Note: the PDK is modified. The flow below ran on IHP SG13G2 with a modified .lib file, in which the cells' delays, pin capacitances and power were randomly rescaled. The results are therefore not those of the original IHP SG13G2. The other PDK files (.lef, .gds, wire RC) are unchanged.

==> config.mk <==
export PLATFORM = ihp-sg13g2
export DESIGN_NAME = wb_arbiter
export DESIGN_NICKNAME = d
export VERILOG_FILES = /design/src/rtl/sisc_pkg.sv /design/src/rtl/wb_arb_pick.sv /design/src/rtl/wb_arbiter.sv
export SDC_FILE = /design/constraint.sdc
export NUM_CORES = 1
export LEC_CHECK = 0
export ABC_AREA = 1
export BUFFER_PORTS_ARGS = -buffer_cell sg13g2_buf_2
export CORE_MARGIN = 22
export CORE_UTILIZATION = 42
export DETAILED_ROUTE_END_ITERATION = 7
export LIB_FILES = /design/modified/sg13g2_stdcell_typ_1p20V_25C.lib
export PLACE_DENSITY = 0.78
export SLEW_MARGIN = 20
export SYNTH_ARGS = -nofsm -noshare
export SYNTH_HDL_FRONTEND = slang
export SYNTH_SLANG_ARGS = --single-unit
==> constraint.sdc <==
create_clock -name clk -period 0.8 [get_ports clk]
set_input_delay 0.16 -clock clk [delete_from_list [all_inputs] [get_ports clk]]
set_output_delay 0.16 -clock clk [all_outputs]
set_load 0.005 [all_outputs]
==> src/rtl/sisc_pkg.sv <==
// Shared SISC write-back definitions: source encodings, default widths and
// the round-robin pointer advance used by wb_arbiter.
package sisc_pkg;

    localparam int WB_DATA_W = 16;
    localparam int WB_ADDR_W = 4;

    localparam logic [1:0] WB_SRC_ALU = 2'b00;
    localparam logic [1:0] WB_SRC_MEM = 2'b01;
    localparam logic [1:0] WB_SRC_IO  = 2'b10;

    // Highest priority moves to the source after the winner, wrapping IO back to ALU.
    function automatic logic [1:0] next_ptr(input logic [1:0] src);
        return (src == WB_SRC_IO) ? WB_SRC_ALU : src + 2'd1;
    endfunction

endpackage

==> src/rtl/wb_arb_pick.sv <==
// Combinational 3-way write-back picker. WB_ARB_RR_EN selects round-robin
// starting at ptr; otherwise fixed priority MEM > ALU > IO and ptr is ignored.
module wb_arb_pick
    import sisc_pkg::*;
(
    input  logic [2:0] vld,
    input  logic [1:0] ptr,
    output logic [2:0] gnt,
    output logic [1:0] src
);

`ifdef WB_ARB_RR_EN
    always_comb begin
        logic [2:0] cand;
        logic       found;
        gnt   = 3'b000;
        src   = WB_SRC_ALU;
        found = 1'b0;
        cand  = 3'd0;
        for (int i = 0; i < 3; i++) begin
            cand = {1'b0, ptr} + 3'(i);
            if (cand >= 3'd3) cand = cand - 3'd3;
            if (!found && vld[cand[1:0]]) begin
                found           = 1'b1;
                gnt[cand[1:0]]  = 1'b1;
                src             = cand[1:0];
            end
        end
    end
`else
    logic ptr_unused;
    assign ptr_unused = ^ptr;

    always_comb begin
        gnt = 3'b000;
        src = WB_SRC_ALU;
        if (vld[WB_SRC_MEM]) begin
            gnt[WB_SRC_MEM] = 1'b1;
            src             = WB_SRC_MEM;
        end else if (vld[WB_SRC_ALU]) begin
            gnt[WB_SRC_ALU] = 1'b1;
            src             = WB_SRC_ALU;
        end else if (vld[WB_SRC_IO]) begin
            gnt[WB_SRC_IO]  = 1'b1;
            src             = WB_SRC_IO;
        end
    end
`endif

endmodule

==> src/rtl/wb_arbiter.sv <==
// SISC register-file write-back arbiter for ALU, MEM and IO producers.
// Define WB_ARB_RR_EN for round-robin; default build is fixed MEM > ALU > IO.
module wb_arbiter
    import sisc_pkg::*;
#(
    parameter int DATA_W = WB_DATA_W,
    parameter int ADDR_W = WB_ADDR_W
) (
    input  logic              clk,
    input  logic              rst,
    input  logic              alu_vld,
    input  logic [DATA_W-1:0] alu_data,
    input  logic [ADDR_W-1:0] alu_dst,
    output logic              alu_rdy,
    input  logic              mem_vld,
    input  logic [DATA_W-1:0] mem_data,
    input  logic [ADDR_W-1:0] mem_dst,
    output logic              mem_rdy,
    input  logic              io_vld,
    input  logic [DATA_W-1:0] io_data,
    input  logic [ADDR_W-1:0] io_dst,
    output logic              io_rdy,
    input  logic              wb_stall,
    output logic [1:0]        wb_sel,
    output logic [DATA_W-1:0] wb_data,
    output logic [ADDR_W-1:0] wb_dst,
    output logic              wb_we
);

    logic [2:0]        req;
    logic [2:0]        gnt;
    logic [2:0]        rdy;
    logic [1:0]        src;
    logic [1:0]        rr_ptr;
    logic              xfer;
    logic [DATA_W-1:0] sel_data;
    logic [ADDR_W-1:0] sel_dst;

    assign req = {io_vld, mem_vld, alu_vld};

    wb_arb_pick u_pick (
        .vld (req),
        .ptr (rr_ptr),
        .gnt (gnt),
        .src (src)
    );

    // Stall and reset only block new grants; the picker itself never sees them.
    assign rdy     = (rst || wb_stall) ? 3'b000 : gnt;
    assign alu_rdy = rdy[WB_SRC_ALU];
    assign mem_rdy = rdy[WB_SRC_MEM];
    assign io_rdy  = rdy[WB_SRC_IO];
    assign xfer    = |rdy;

`ifdef WB_ARB_RR_EN
    always_ff @(posedge clk or posedge rst) begin
        if (rst) begin
            rr_ptr <= WB_SRC_ALU;
        end else if (xfer) begin
            rr_ptr <= next_ptr(src);
        end
    end
`else
    assign rr_ptr = WB_SRC_ALU;
`endif

    always_comb begin
        sel_data = alu_data;
        sel_dst  = alu_dst;
        case (src)
            WB_SRC_MEM: begin
                sel_data = mem_data;
                sel_dst  = mem_dst;
            end
            WB_SRC_IO: begin
                sel_data = io_data;
                sel_dst  = io_dst;
            end
            default: begin
                sel_data = alu_data;
                sel_dst  = alu_dst;
            end
        endcase
    end

    // Grant stage -> registered write-back stage
    always_ff @(posedge clk or posedge rst) begin
        if (rst) begin
            wb_we   <= 1'b0;
            wb_sel  <= WB_SRC_ALU;
            wb_data <= '0;
            wb_dst  <= '0;
        end else begin
            wb_we <= xfer;
            if (xfer) begin
                wb_sel  <= src;
                wb_data <= sel_data;
                wb_dst  <= sel_dst;
            end
        end
    end

endmodule

==> ihp-sg13g2_excerpts/config.mk <==
# From ihp-sg13g2/config.mk (excerpt)
# The design's config.mk overrides what is set with ?=.
export DONT_USE_CELLS += \
sg13g2_lgcp_1 \
sg13g2_sighold \
sg13g2_slgcp_1 \
sg13g2_dfrbp_2
export IO_PLACER_V ?= Metal2
export IO_PLACER_H ?= Metal3
export CORE_MARGIN ?= 17.5
export PLACE_DENSITY ?= 0.65
export MIN_ROUTING_LAYER    ?= Metal2
export MAX_ROUTING_LAYER    ?= Metal5
==> ihp-sg13g2_excerpts/tech.lef <==
# From ihp-sg13g2/lef/sg13g2_tech.lef (excerpt)
LAYER Metal1
  TYPE ROUTING ;
  DIRECTION HORIZONTAL ;
  PITCH 0.42 ;
  WIDTH 0.16 ;
END Metal1
LAYER Metal2
  TYPE ROUTING ;
  DIRECTION VERTICAL ;
  PITCH 0.48 ;
  WIDTH 0.20 ;
END Metal2
LAYER Metal3
  TYPE ROUTING ;
  DIRECTION HORIZONTAL ;
  PITCH 0.42 ;
  WIDTH 0.20 ;
END Metal3
LAYER Metal4
  TYPE ROUTING ;
  DIRECTION VERTICAL ;
  PITCH 0.48 ;
  WIDTH 0.20 ;
END Metal4
LAYER Metal5
  TYPE ROUTING ;
  DIRECTION HORIZONTAL ;
  PITCH 0.42 ;
  WIDTH 0.20 ;
END Metal5
# From ihp-sg13g2/lef/sg13g2_stdcell.lef (excerpt)
SITE CoreSite
  CLASS CORE ;
  SIZE 0.48 BY 3.78 ;
END CoreSite
==> ihp-sg13g2_excerpts/setRC.tcl <==
# From ihp-sg13g2/setRC.tcl (excerpt)
# kohm/um and pF/um, for estimates until the routed wires are extracted.
set_layer_rc -layer Metal2 -resistance 2.53519E-03 -capacitance 1.69121E-04
set_layer_rc -layer Metal3 -resistance 1.54329E-03 -capacitance 1.82832E-04
set_layer_rc -layer Metal4 -resistance 6.31424E-04 -capacitance 1.66454E-04
set_layer_rc -layer Metal5 -resistance 6.84051E-04 -capacitance 8.57431E-05
set_wire_rc -signal -resistance 2.07259E-03 -capacitance 1.73072E-04
set_wire_rc -clock -resistance 2.48603E-03 -capacitance 1.44812E-04
==> ihp-sg13g2_excerpts/modified/cells.lib <==
/* Modified .lib (not the original IHP SG13G2 values) */
/* Excerpt of the modified library that the flow read. Cells: for some kinds of gate, the type with
   the most total area after synthesis of the first run. Some cells of the worst setup path after
   synthesis of the first run are included. Delay tables are given for some arcs of that path, cut
   to the rows and columns near its slews and loads. Further tables are examples, with their first
   few index points only. Other cells, attributes and tables are omitted. */
/* /design/modified/sg13g2_stdcell_typ_1p20V_25C.lib (modified) */
library (sg13g2_stdcell_typ_1p20V_25C) {
  delay_model : table_lookup;
  capacitive_load_unit (1,pf);
  leakage_power_unit : "1pW";
  time_unit : "1ns";
  voltage_unit : "1V";
  nom_voltage : 1.2;
  power_lut_template (POWER_7x7ds1) {
    variable_1 : input_transition_time;
    variable_2 : total_output_net_capacitance;
  }
  lu_table_template (TIMING_DELAY_7x7ds1) {
    variable_1 : input_net_transition;
    variable_2 : total_output_net_capacitance;
  }
  power_lut_template (passive_POWER_7x1ds1) {
    variable_1 : input_transition_time;
  }
  cell (sg13g2_buf_1) {
    area : 7.2576;
    pin (X) {
      direction : "output";
      function : "A";
      timing () {
        related_pin : "A";
        timing_sense : positive_unate;
        timing_type : combinational;
        cell_fall (TIMING_DELAY_7x7ds1) {
          index_1 ("0.0186, 0.0966, 0.174");
          index_2 ("0.001, 0.0234, 0.039, 0.0648");
          values ( \
            "0.0358348, 0.0733659, 0.0970863, 0.136114", \
            "0.0581273, 0.0966525, 0.120418, 0.159477", \
            "0.0716863, 0.111156, 0.134995, 0.174158" \
          );
        }
      }
    }
    pin (A) {
      direction : "input";
      capacitance : 0.00285187;
    }
  }
  cell (sg13g2_buf_8) {
    area : 23.5872;
    cell_leakage_power : 1011.33;
    pin (X) {
      direction : "output";
      function : "A";
      timing () {
        related_pin : "A";
        timing_sense : positive_unate;
        timing_type : combinational;
        cell_fall (TIMING_DELAY_7x7ds1) {
          index_1 ("0.0186, 0.0966, 0.174");
          index_2 ("0.001, 0.1872");
          values ( \
            "0.0428677, 0.0874371", \
            "0.0681346, 0.113527", \
            "0.0849572, 0.131821" \
          );
        }
      }
      internal_power () {
        related_pin : "A";
        rise_power (POWER_7x7ds1) {
          index_1 ("0.0186, 0.0966");
          index_2 ("0.001, 0.1872");
          values ( \
            "0.0262033, 0.0292001", \
            "0.0256871, 0.0277608" \
          );
        }
      }
    }
    pin (A) {
      direction : "input";
      capacitance : 0.0107929;
    }
  }
  cell (sg13g2_dfrbpq_1) {
    area : 48.9888;
    cell_leakage_power : 536.042;
    pin (Q) {
      direction : "output";
      function : "IQ";
      timing () {
        related_pin : "CLK";
        timing_sense : non_unate;
        timing_type : rising_edge;
        cell_rise (TIMING_DELAY_7x7ds1) {
          index_1 ("0.0186, 0.0966");
          index_2 ("0.001, 0.0234");
          values ( \
            "0.0890978, 0.126287", \
            "0.110513, 0.14803" \
          );
        }
      }
    }
    pin (CLK) {
      direction : "input";
      capacitance : 0.00301895;
      internal_power () {
        rise_power (passive_POWER_7x1ds1) {
          index_1 ("0.0186, 0.0966, 0.174");
          values ( \
            "0.00883744, 0.0085284, 0.00854952" \
          );
        }
      }
    }
    pin (D) {
      direction : "input";
      capacitance : 0.00154739;
    }
    pin (RESET_B) {
      direction : "input";
      capacitance : 0.00554446;
    }
    ff (IQ,IQN) {
      clear : "RESET_B'";
      clocked_on : "CLK";
      next_state : "D";
    }
  }
  cell (sg13g2_inv_1) {
    area : 5.4432;
    cell_leakage_power : 66.7834;
    pin (Y) {
      direction : "output";
      function : "!(A)";
      timing () {
        related_pin : "A";
        timing_sense : negative_unate;
        timing_type : combinational;
        cell_rise (TIMING_DELAY_7x7ds1) {
          index_1 ("0.0186, 0.0966");
          index_2 ("0.001, 0.0234");
          values ( \
            "0.0148066, 0.0611258", \
            "0.02868, 0.0917129" \
          );
        }
      }
    }
    pin (A) {
      direction : "input";
      capacitance : 0.0030395;
    }
  }
  cell (sg13g2_nand2_1) {
    area : 7.2576;
    cell_leakage_power : 112.119;
    pin (Y) {
      direction : "output";
      function : "!(A*B)";
      timing () {
        related_pin : "A";
        timing_sense : negative_unate;
        timing_type : combinational;
        cell_rise (TIMING_DELAY_7x7ds1) {
          index_1 ("0.0186, 0.0966, 0.174");
          index_2 ("0.001, 0.0234");
          values ( \
            "0.0147667, 0.0564592", \
            "0.0284086, 0.0841834", \
            "0.0352165, 0.10615" \
          );
        }
      }
      internal_power () {
        related_pin : "B";
        rise_power (POWER_7x7ds1) {
          index_1 ("0.0186, 0.0966");
          index_2 ("0.001, 0.0234");
          values ( \
            "0.00157288, 0.00169185", \
            "0.00144987, 0.00158208" \
          );
        }
      }
    }
    pin (A) {
      direction : "input";
      capacitance : 0.00346312;
    }
    pin (B) {
      direction : "input";
      capacitance : 0.00357374;
    }
  }
  cell (sg13g2_nor2_1) {
    area : 7.2576;
    cell_leakage_power : 60.5342;
    pin (Y) {
      direction : "output";
      function : "!(A+B)";
    }
    pin (A) {
      direction : "input";
      capacitance : 0.00440899;
    }
    pin (B) {
      direction : "input";
      capacitance : 0.00423264;
    }
  }
  cell (sg13g2_nor4_1) {
    area : 10.8864;
    pin (Y) {
      direction : "output";
      function : "!(A+B+C+D)";
      timing () {
        related_pin : "A";
        timing_sense : negative_unate;
        timing_type : combinational;
        cell_rise (TIMING_DELAY_7x7ds1) {
          index_1 ("0.0186, 0.0966");
          index_2 ("0.001, 0.0234");
          values ( \
            "0.0880612, 0.290778", \
            "0.107282, 0.310591" \
          );
        }
      }
    }
    pin (A) {
      direction : "input";
      capacitance : 0.00433079;
    }
    pin (B) {
      direction : "input";
      capacitance : 0.00435435;
    }
    pin (C) {
      direction : "input";
      capacitance : 0.00430988;
    }
    pin (D) {
      direction : "input";
      capacitance : 0.00410726;
    }
  }
  cell (sg13g2_o21ai_1) {
    area : 9.072;
    cell_leakage_power : 203.89;
    pin (Y) {
      direction : "output";
      function : "!((A1+A2)*B1)";
      timing () {
        related_pin : "A1";
        timing_sense : negative_unate;
        timing_type : combinational;
        cell_rise (TIMING_DELAY_7x7ds1) {
          index_1 ("0.0186, 0.0966, 0.174");
          index_2 ("0.001, 0.0234, 0.039");
          values ( \
            "0.0561469, 0.187847, 0.278027", \
            "0.0800926, 0.215067, 0.305484", \
            "0.0956626, 0.238363, 0.329111" \
          );
        }
      }
    }
    pin (A1) {
      direction : "input";
      capacitance : 0.00370871;
    }
    pin (A2) {
      direction : "input";
      capacitance : 0.00367466;
    }
    pin (B1) {
      direction : "input";
      capacitance : 0.00353059;
    }
  }
}
The following results are with the modified .lib, not the original.
# --- Word-level counts from Yosys, hierarchy flattened ---
# Cells that the tools add are included.
op_classes:
  n_mux: 12
  eq_ne: 2
  reduce_logical: 2
op_table:
  columns: ["operator", "count"]
  rows:
  - ["case mux 16 bit (2 select lines)", 1]
  - ["case mux 4 bit (2 select lines)", 1]
  - ["2-to-1 mux 1 bit", 6]
  - ["2-to-1 mux 2 bit", 3]
  - ["2-to-1 mux 3 bit", 1]
  - ["OR reduction 3 bit", 1]
  - ["== test 2 x 1 -> 1 bit (second input constant)", 1]
  - ["== test 2 bit (second input constant)", 1]
  - ["logical OR 1 bit", 1]
totals:
  in_bits: 66
  register_bits: 23
  wordCells: 20

# --- Longest topological paths before layout ---
# Gate-level depths: netlist of the first run.
logic_depth:
  word_depth: 5
  depth_mapped: 8
  ltp_nobuf: 6

# --- Hierarchy ---
# Synthesis of the first run repeated with hierarchy kept, for this count alone.
unflattened:
  cells_unflattened: 231
  hier_area_um2: 2959.3
by_module_without_submodules:
  columns: ["module", "seq_area_each_um2", "n_inst", "cells_each", "area_per_inst_um2"]
  rows:
  - ["wb_arbiter", 1126.7, 1, 223, 2888.5]
  - ["wb_arb_pick", 0.0, 1, 8, 70.8]

# --- Least setup slack after synthesis of the first run ---
# Ideal clock, no wire load.
synth_timing:
  path_type: "input to output"
  startpoint: "in mem_vld"
  endpoint: "out alu_rdy"
  path_slack_ps: 205
  cell_stages: 3
  t_arrival_ps: 435
  cell_sequence: "buf_8 > buf_1 > nor4_1"
synth_via:
  elab_chain_len: 2
synth_lines:
  columns: ["element", "line_no", "rtl"]
  rows:
  - ["start, declared", "wb_arbiter.sv:15", "input logic mem_vld,"]
  - ["2-to-1 mux 1 bit", "wb_arb_pick.sv:37", "if (vld[WB_SRC_MEM]) begin"]
  - ["2-to-1 mux 3 bit", "wb_arbiter.sv:49", "assign rdy = (rst || wb_stall) ? 3'b000 : gnt;"]
  - ["end, declared", "wb_arbiter.sv:14", "output logic alu_rdy,"]
# No other way between the ends.

# --- Worst setup path in the final report of the first run ---
layout_timing:
  startpoint: "in mem_vld"
  endpoint: "out io_rdy"
layout_via:
  elab_chain_len: 2
layout_lines:
  columns: ["element", "line_no", "rtl"]
  rows:
  - ["2-to-1 mux 1 bit", "wb_arb_pick.sv:37", null]
  - ["2-to-1 mux 3 bit", "wb_arbiter.sv:49", null]
  - ["end, declared", "wb_arbiter.sv:22", "output logic io_rdy,"]
# No other way between the ends.

# --- Cells and area after synthesis of the first run, for the excerpt's cell types ---
synth_cells_by_type:
  columns: ["cell_type", "count", "total_area_um2"]
  rows:
  - ["dfrbpq_1", 23, 1126.7]
  - ["nand2_1", 84, 609.6]
  - ["buf_8", 3, 70.8]
  - ["buf_1", 8, 58.1]
  - ["inv_1", 5, 27.2]
  - ["o21ai_1", 2, 18.1]
  - ["nor2_1", 2, 14.5]
  - ["nor4_1", 1, 10.9]
  - ["types not in the excerpt (6)", 70, 673.1]
  - ["total", 198, 2609.1]

# --- Worst setup path after synthesis of the first run, arc by arc ---
# Ideal clock, no wire load.
synth_launch:
  path_type: "input to output"
  port_arrival_ns: 0.1600
synth_arcs:
  columns: ["cell_type", "arc", "edge_in_out", "input_slew_ns", "load_pF", "arc_delay_ns", "out_arrival_ns"]
  rows:
  - ["buf_8", "A->X", "fall->fall", 0.0000, 0.0276, 0.0432, 0.2032]
  - ["buf_1", "A->X", "fall->fall", 0.0172, 0.0362, 0.0923, 0.2955]
  - ["nor4_1", "A->Y", "fall->rise", 0.0801, 0.0050, 0.1395, 0.4350]
synth_capture:
  t_arrival_ns: 0.4350
  required_ns: 0.6400
  path_slack_ns: 0.2050

The following results are with the modified .lib, not the original.
==> flow_metrics.env, run 1 <==
export IMPL_status="completed"
export IMPL_syn2layout_area_growth_pct=35.95
export IMPL_gp_congestion=0.5289
export IMPL_cts_tree="built"
export IMPL_p_per_area_nw_per_um2=680.1
export IMPL_metal4_usage_pct=0
export IMPL_core_sq_um=5951
export IMPL_ys_seq_elements=23
export IMPL_finalCritPeriodShare_pct=82.62
export IMPL_gr_max_usage_layer="Metal2"
export IMPL_io_buffers=91
export IMPL_critical_path_top_delay_family="buffers and inverters"
export IMPL_gr_usage_metal2_pct=20.21
export IMPL_max_stage_delay_ps=100
export IMPL_cap_violations=0
export IMPL_drc=0
export IMPL_tns_ps=0
export IMPL_fp_dieW_microns=122.8
export IMPL_avgSynthCellArea_sq_um=13.18
export IMPL_antenna_left=0
export IMPL_wl_per_cell_microns=24.92
export IMPL_grt_util_metal3_pct=8.900
export IMPL_cts_setup_buffers=0
export IMPL_antenna_found_initial=0
export IMPL_rsz0062_at_grt="false"
export IMPL_cp_data_required_time_ps=640
export IMPL_clkSinkCount=23
export IMPL_final_common_cell="buf_2"
export IMPL_cts_resized_gates=0
export IMPL_slew_headroom_pct=93.01
export IMPL_start_kind="input pin"
export IMPL_vdd_drop_max_uv=8947
export IMPL_cts_buffers=5
export IMPL_swShare_pct=25.11
export IMPL_die_y_microns=122.8
export IMPL_grt_max_degree=9
export IMPL_clk_latency_ps=130
export IMPL_syn_num_nets=264
export IMPL_crit_type="input pin to output pin"
export IMPL_vias=1670
export IMPL_cp_common_cell="buf_2"
export IMPL_well_tap_count=0
export IMPL_ys_types=14
export IMPL_min_path_type="flop to flop"
export IMPL_synthesis_area_sq_um=2609
export IMPL_dr_pass1_iters=4
export IMPL_power_uw=2412
export IMPL_ys_seq_area_share_pct=43.18
export IMPL_cts_root_buf="buf_4"
export IMPL_maxSlewViolCount=0
export IMPL_worst_ep_arrival_time_ps=500
export IMPL_clkTransAtPathRegs_ps=30
export IMPL_grt_remaining_overflow=0
export IMPL_start_util_pct=43.84
export IMPL_finalHoldViolCount=0
export IMPL_p_sw_uw=605.7
export IMPL_grt_pass1_vias=1672
export IMPL_period_needed_ps=660.9
export IMPL_clkPwrFrac_pct=18.1
export IMPL_num_rows=20
export IMPL_dp_hpwl_microns=6566
export IMPL_nets=373
export IMPL_p_leak_uw=0.2420
export IMPL_max_freq_ghz=1.513
export IMPL_r2r_cells=2
export IMPL_synth_cells=198
export IMPL_crit_slowest_cell="buf_1"
export IMPL_crit_cells=6
export IMPL_cts_htree_levels=2
export IMPL_grt_usage_pct=6.903
export IMPL_final_cell_mix="buf_2 (94), nand2_1 (84), nand3_1 (40)"
export IMPL_n_antenna_cell=0
export IMPL_critPathMaxFanout=7
export IMPL_hold_buffers=0
export IMPL_whs_ps=168.7
export IMPL_die_area_sq_um=15080
export IMPL_fanout_violations=0
export IMPL_pwr_share_comb_pct=20.8
export IMPL_intPower_uw=1806
export IMPL_num_io_pins=92
export IMPL_cts_buffer_depth=2
export IMPL_grt_pass1_wl_microns=11480
export IMPL_path_buf_inv=4
export IMPL_whs_path_depth=2
export IMPL_cp_end_kind="output pin"
export IMPL_p_seq_share_pct=61.2
export IMPL_setup_viol=0
export IMPL_ys_warn_count=1
export IMPL_path_cells="buf_2 > buf_1 > nor2_1 > nand2_1 > inv_1 > buf_2"
export IMPL_worstMarginPinSlew_ps=175.3
export IMPL_drt_total_wl_microns=7627
export IMPL_via_per_inst=5.458
export IMPL_drive_gt1_share_pct=33.66
export IMPL_drt_initial_drc_count=64
export IMPL_clock_skew_ps=0
-- registers in the layout, summed over array words and instances (netlist names) --
| name | cells |
|---|---|
| wb_data | 16 |
| wb_sel | 2 |
| wb_we | 1 |
| wb_dst | 4 |
-- worst reg2reg max path: stages (launching register included) --
cell,delay [ps]
dfrbpq_1,110
inv_1,20
o21ai_1,70
-- cells by family (layout without fill, tap and decap cells) --
logic type	after synthesis	after routing	share of synthesized area, %
flops	23	23	43.18
compound gates	2	2	0.6954
simple gates	148	148	47.08
buf+inv	25	133	9.040
-- cell type report --
class / count / area [sq um]
Fill cell: 358 / 2404
Multi-Input combinational cell: 150 / 1246
Sequential cell: 23 / 1127
Timing Repair Buffer: 119 / 1040
Clock buffer: 6 / 81.65
Inverter: 8 / 52.62
-- power groups by stage --
stage	Clock, uW	Combinational [uW]	Sequential, uW
2_1_floorplan	0	239	1480
3_3_place_gp	0	498	1490
3_5_place_dp	0	507	1490
4_1_cts	446	508	1480
5_1_grt	489	559	1490
6_report	436	501	1480
-- path summary, 6_finish.rpt --
path                                       startpoint                      to  slack (ps)
worst max-delay path                          mem_vld                  io_rdy         140
worst min-delay path            wb_dst[3]$_DFFE_PP0P_   wb_dst[3]$_DFFE_PP0P_         170
worst max register to register  wb_sel[0]$_DFFE_PP0P_   wb_sel[0]$_DFFE_PP0P_         530
worst min register to register  wb_dst[3]$_DFFE_PP0P_   wb_dst[3]$_DFFE_PP0P_         170
max in group asynchronous                         rst  wb_data[6]$_DFFE_PP0P_         380
min in group asynchronous                         rst   wb_dst[0]$_DFFE_PP0P_         220
-- per-stage QoR --
step | utilization (%) | cells | cell area, sq um | worst slack (ps)
floorplan | - | 198 | 2609 | 205.0
global placement | 58.23 | 300 | 3466 | 87.36
detailed placement | 58.23 | 300 | 3466 | 55.26
CTS | 59.60 | 306 | 3547 | 128.2
global route | 59.60 | 306 | 3547 | 109.9
finish | 59.60 | 306 | 3547 | 139.1
-- synthesized netlist by cell type, drive strengths merged --
cell type,n,area [sq um]
inv,8,52.62
nand4,20,217.7
nor4,1,10.89
nor2,2,14.52
buf,17,183.3
o21ai,2,18.14
nand3,40,362.9
nand3b,1,12.70
nand2,84,609.6
dfrbpq,23,1127
-- layer usage --
metal   vias up  wire length [microns]
Metal4        0                    212
Metal3       40                   2743
Metal1      899                      -
Metal2      731                   4671
Metal5        -                      0
(Power assumes the default switching activity.)
==> run 2, diff against run 1 <==
--- a/config.mk
+++ b/config.mk
@@ -8,10 +8,10 @@
 export ABC_AREA = 1
 export BUFFER_PORTS_ARGS = -buffer_cell sg13g2_buf_2
 export CORE_MARGIN = 22
-export CORE_UTILIZATION = 42
+export CORE_UTILIZATION = 46
 export DETAILED_ROUTE_END_ITERATION = 7
 export LIB_FILES = /design/modified/sg13g2_stdcell_typ_1p20V_25C.lib
-export PLACE_DENSITY = 0.78
+export PLACE_DENSITY = 0.81
 export SLEW_MARGIN = 20
 export SYNTH_ARGS = -nofsm -noshare
 export SYNTH_HDL_FRONTEND = slang
The following results are with the modified .lib, not the original.
==> flow_metrics.env, run 2 (synthesis results as in run 1) <==
export IMPL_grt_pass1_vias=1684
export IMPL_p_per_area_nw_per_um2=677.5
export IMPL_critPathMaxFanout=8
export IMPL_clk_latency_ps=130
export IMPL_slew_headroom_pct=94.32
export IMPL_r2r_cells=2
export IMPL_final_common_cell="buf_2"
export IMPL_well_tap_count=0
export IMPL_cts_buffers=5
export IMPL_whs_path_depth=2
export IMPL_maxSlewViolCount=0
export IMPL_period_needed_ps=680.9
export IMPL_cts_resized_gates=0
export IMPL_worst_r2r_endpoint="wb_sel[1]$_DFFE_PP0P_"
export IMPL_top_layer_used="Metal4"
export IMPL_start_util_pct=48.52
export IMPL_antenna_left=0
export IMPL_core_sq_um=5378
export IMPL_num_rows=19
export IMPL_top_regs="wb_data (16), wb_dst (4), wb_sel (2)"
export IMPL_dp_cells=302
export IMPL_dpl_worst_slack_ps=117.9
export IMPL_hold_buffers=0
export IMPL_largest_register="wb_data"
export IMPL_num_io_pins=92
export IMPL_drive_gt1_share_pct=33.77
export IMPL_io_buffers=91
export IMPL_holdPathEnd="wb_data[6]$_DFFE_PP0P_"
export IMPL_multi_input_area_sq_um=1246
export IMPL_instances_no_fill=308
export IMPL_worst_ep_arrival_time_ps=520
export IMPL_crit_slowest_cell="buf_1"
export IMPL_die_area_sq_um=14230
export IMPL_wl_per_cell_microns=24.00
export IMPL_drc=0
export IMPL_via_per_inst=5.455
export IMPL_setup_ws_ps=119.1
export IMPL_nets=375
export IMPL_fin_area_sq_um=3573
export IMPL_grt_remaining_overflow=0
export IMPL_p_leak_uw=0.1827
export IMPL_metal4_wirelength_microns=183
export IMPL_fanout_violations=0
export IMPL_n_antenna_cell=0
export IMPL_clock_skew_ps=0
export IMPL_r2r_setup_slack_ps=540
export IMPL_critical_path_top_delay_family="buffers and inverters"
export IMPL_drt_total_wl_microns=7392
export IMPL_ff_latch_area_sq_um=1127
export IMPL_worstMarginPinSlew_ps=142.3
export IMPL_start_kind="input pin"
export IMPL_max_stage_delay_ps=110
export IMPL_clkSinkCount=23
export IMPL_cp_data_required_time_ps=640
export IMPL_max_freq_ghz=1.469
export IMPL_cap_violations=0
export IMPL_gp_congestion=0.5332
export IMPL_die_y_microns=119.3
export IMPL_crit_type="input pin to output pin"
export IMPL_min_from="wb_data[6]$_DFFE_PP0P_"
export IMPL_dr_pass1_iters=4
export IMPL_placed_area_sq_um=3491
export IMPL_finalCritPeriodShare_pct=85.11
export IMPL_cts_tree="built"
export IMPL_drt_initial_drc_count=73
export IMPL_cts_root_buf="buf_4"
export IMPL_wl_metal3_microns=2905
export IMPL_fillCellCount=317
export IMPL_largest_register_ffs=16
export IMPL_tns_ps=0
export IMPL_cts_setup_buffers=0
export IMPL_path_buf_inv=4
export IMPL_vdd_drop_max_uv=8912
export IMPL_finalHoldViolCount=0
export IMPL_setup_viol=0
export IMPL_r2r_start="wb_sel[1]$_DFFE_PP0P_"
export IMPL_cts_htree_levels=2
export IMPL_syn2layout_area_growth_pct=36.93
export IMPL_grt_max_degree=9
export IMPL_metal2_length_microns=4303
export IMPL_antenna_found_initial=0
export IMPL_fp_dieW_microns=119.3
export IMPL_min_path_type="flop to flop"
export IMPL_dp_hpwl_microns=6371
export IMPL_cts_buffer_depth=2
export IMPL_cp_common_cell="buf_2"
export IMPL_clkTransAtPathRegs_ps=30
export IMPL_grt_pass1_wl_microns=11080
export IMPL_cp_startpoint="alu_vld"
export IMPL_cp_end_kind="output pin"
export IMPL_final_cell_mix="buf_2 (95), nand2_1 (84), nand3_1 (40)"
export IMPL_vias=1680
export IMPL_status="completed"
export IMPL_rsz0062_at_grt="false"
export IMPL_path_cells="buf_2 > inv_2 > buf_1 > nor4_1 > buf_2"
export IMPL_grt_usage_pct=7.181
-- run 2: tightest hold or removal path, cell delays in order (launching register included) --
cell,delay [ps]
dfrbpq_1,100
nand2_1,20
nand2_1,30
-- run 2: where the power goes --
part / switching [uW] / internal (uW) / total, uW
clock: 261 / 181 / 443
combinational: 291 / 214 / 505
sequential: 57.9 / 1410 / 1470
-- run 2: final cells by class --
cell class              count  area share [%]
multi-input cells         150           34.89
clock buffers               6           2.285
repair buffers            121           29.81
flip-flops and latches     23           31.54
inverters                   8           1.473
-- run 2: worst max path at each step --
stage,depth (start not counted),slack [ps],endpoint
final,5,120,alu_rdy
after global routing,7,80,io_rdy
after CTS,7,120,io_rdy
after detailed placement,7,120,io_rdy
after global placement,5,120,alu_rdy
after floorplan,3,210,alu_rdy
-- run 2: through the flow --
| step | total power (uW) | utilization, % | hold WS (ps) |
|---|---|---|---|
| after floorplan | 1716 | - | 161.0 |
| after global placement | 1986 | 64.91 | 164.0 |
| after detailed placement | 1995 | 64.91 | 165.0 |
| after CTS | 2447 | 66.43 | 171.1 |
| after global routing | 2550 | 66.43 | 178.1 |
| final | 2420 | 66.43 | 170.0 |
-- run 2: per-layer routing --
layer   vias to the layer above  global-route usage [%]
Metal2                      741                   20.37
Metal4                        0                       0
Metal1                      903                       -
Metal5                        -                       0
Metal3                       36                   9.746
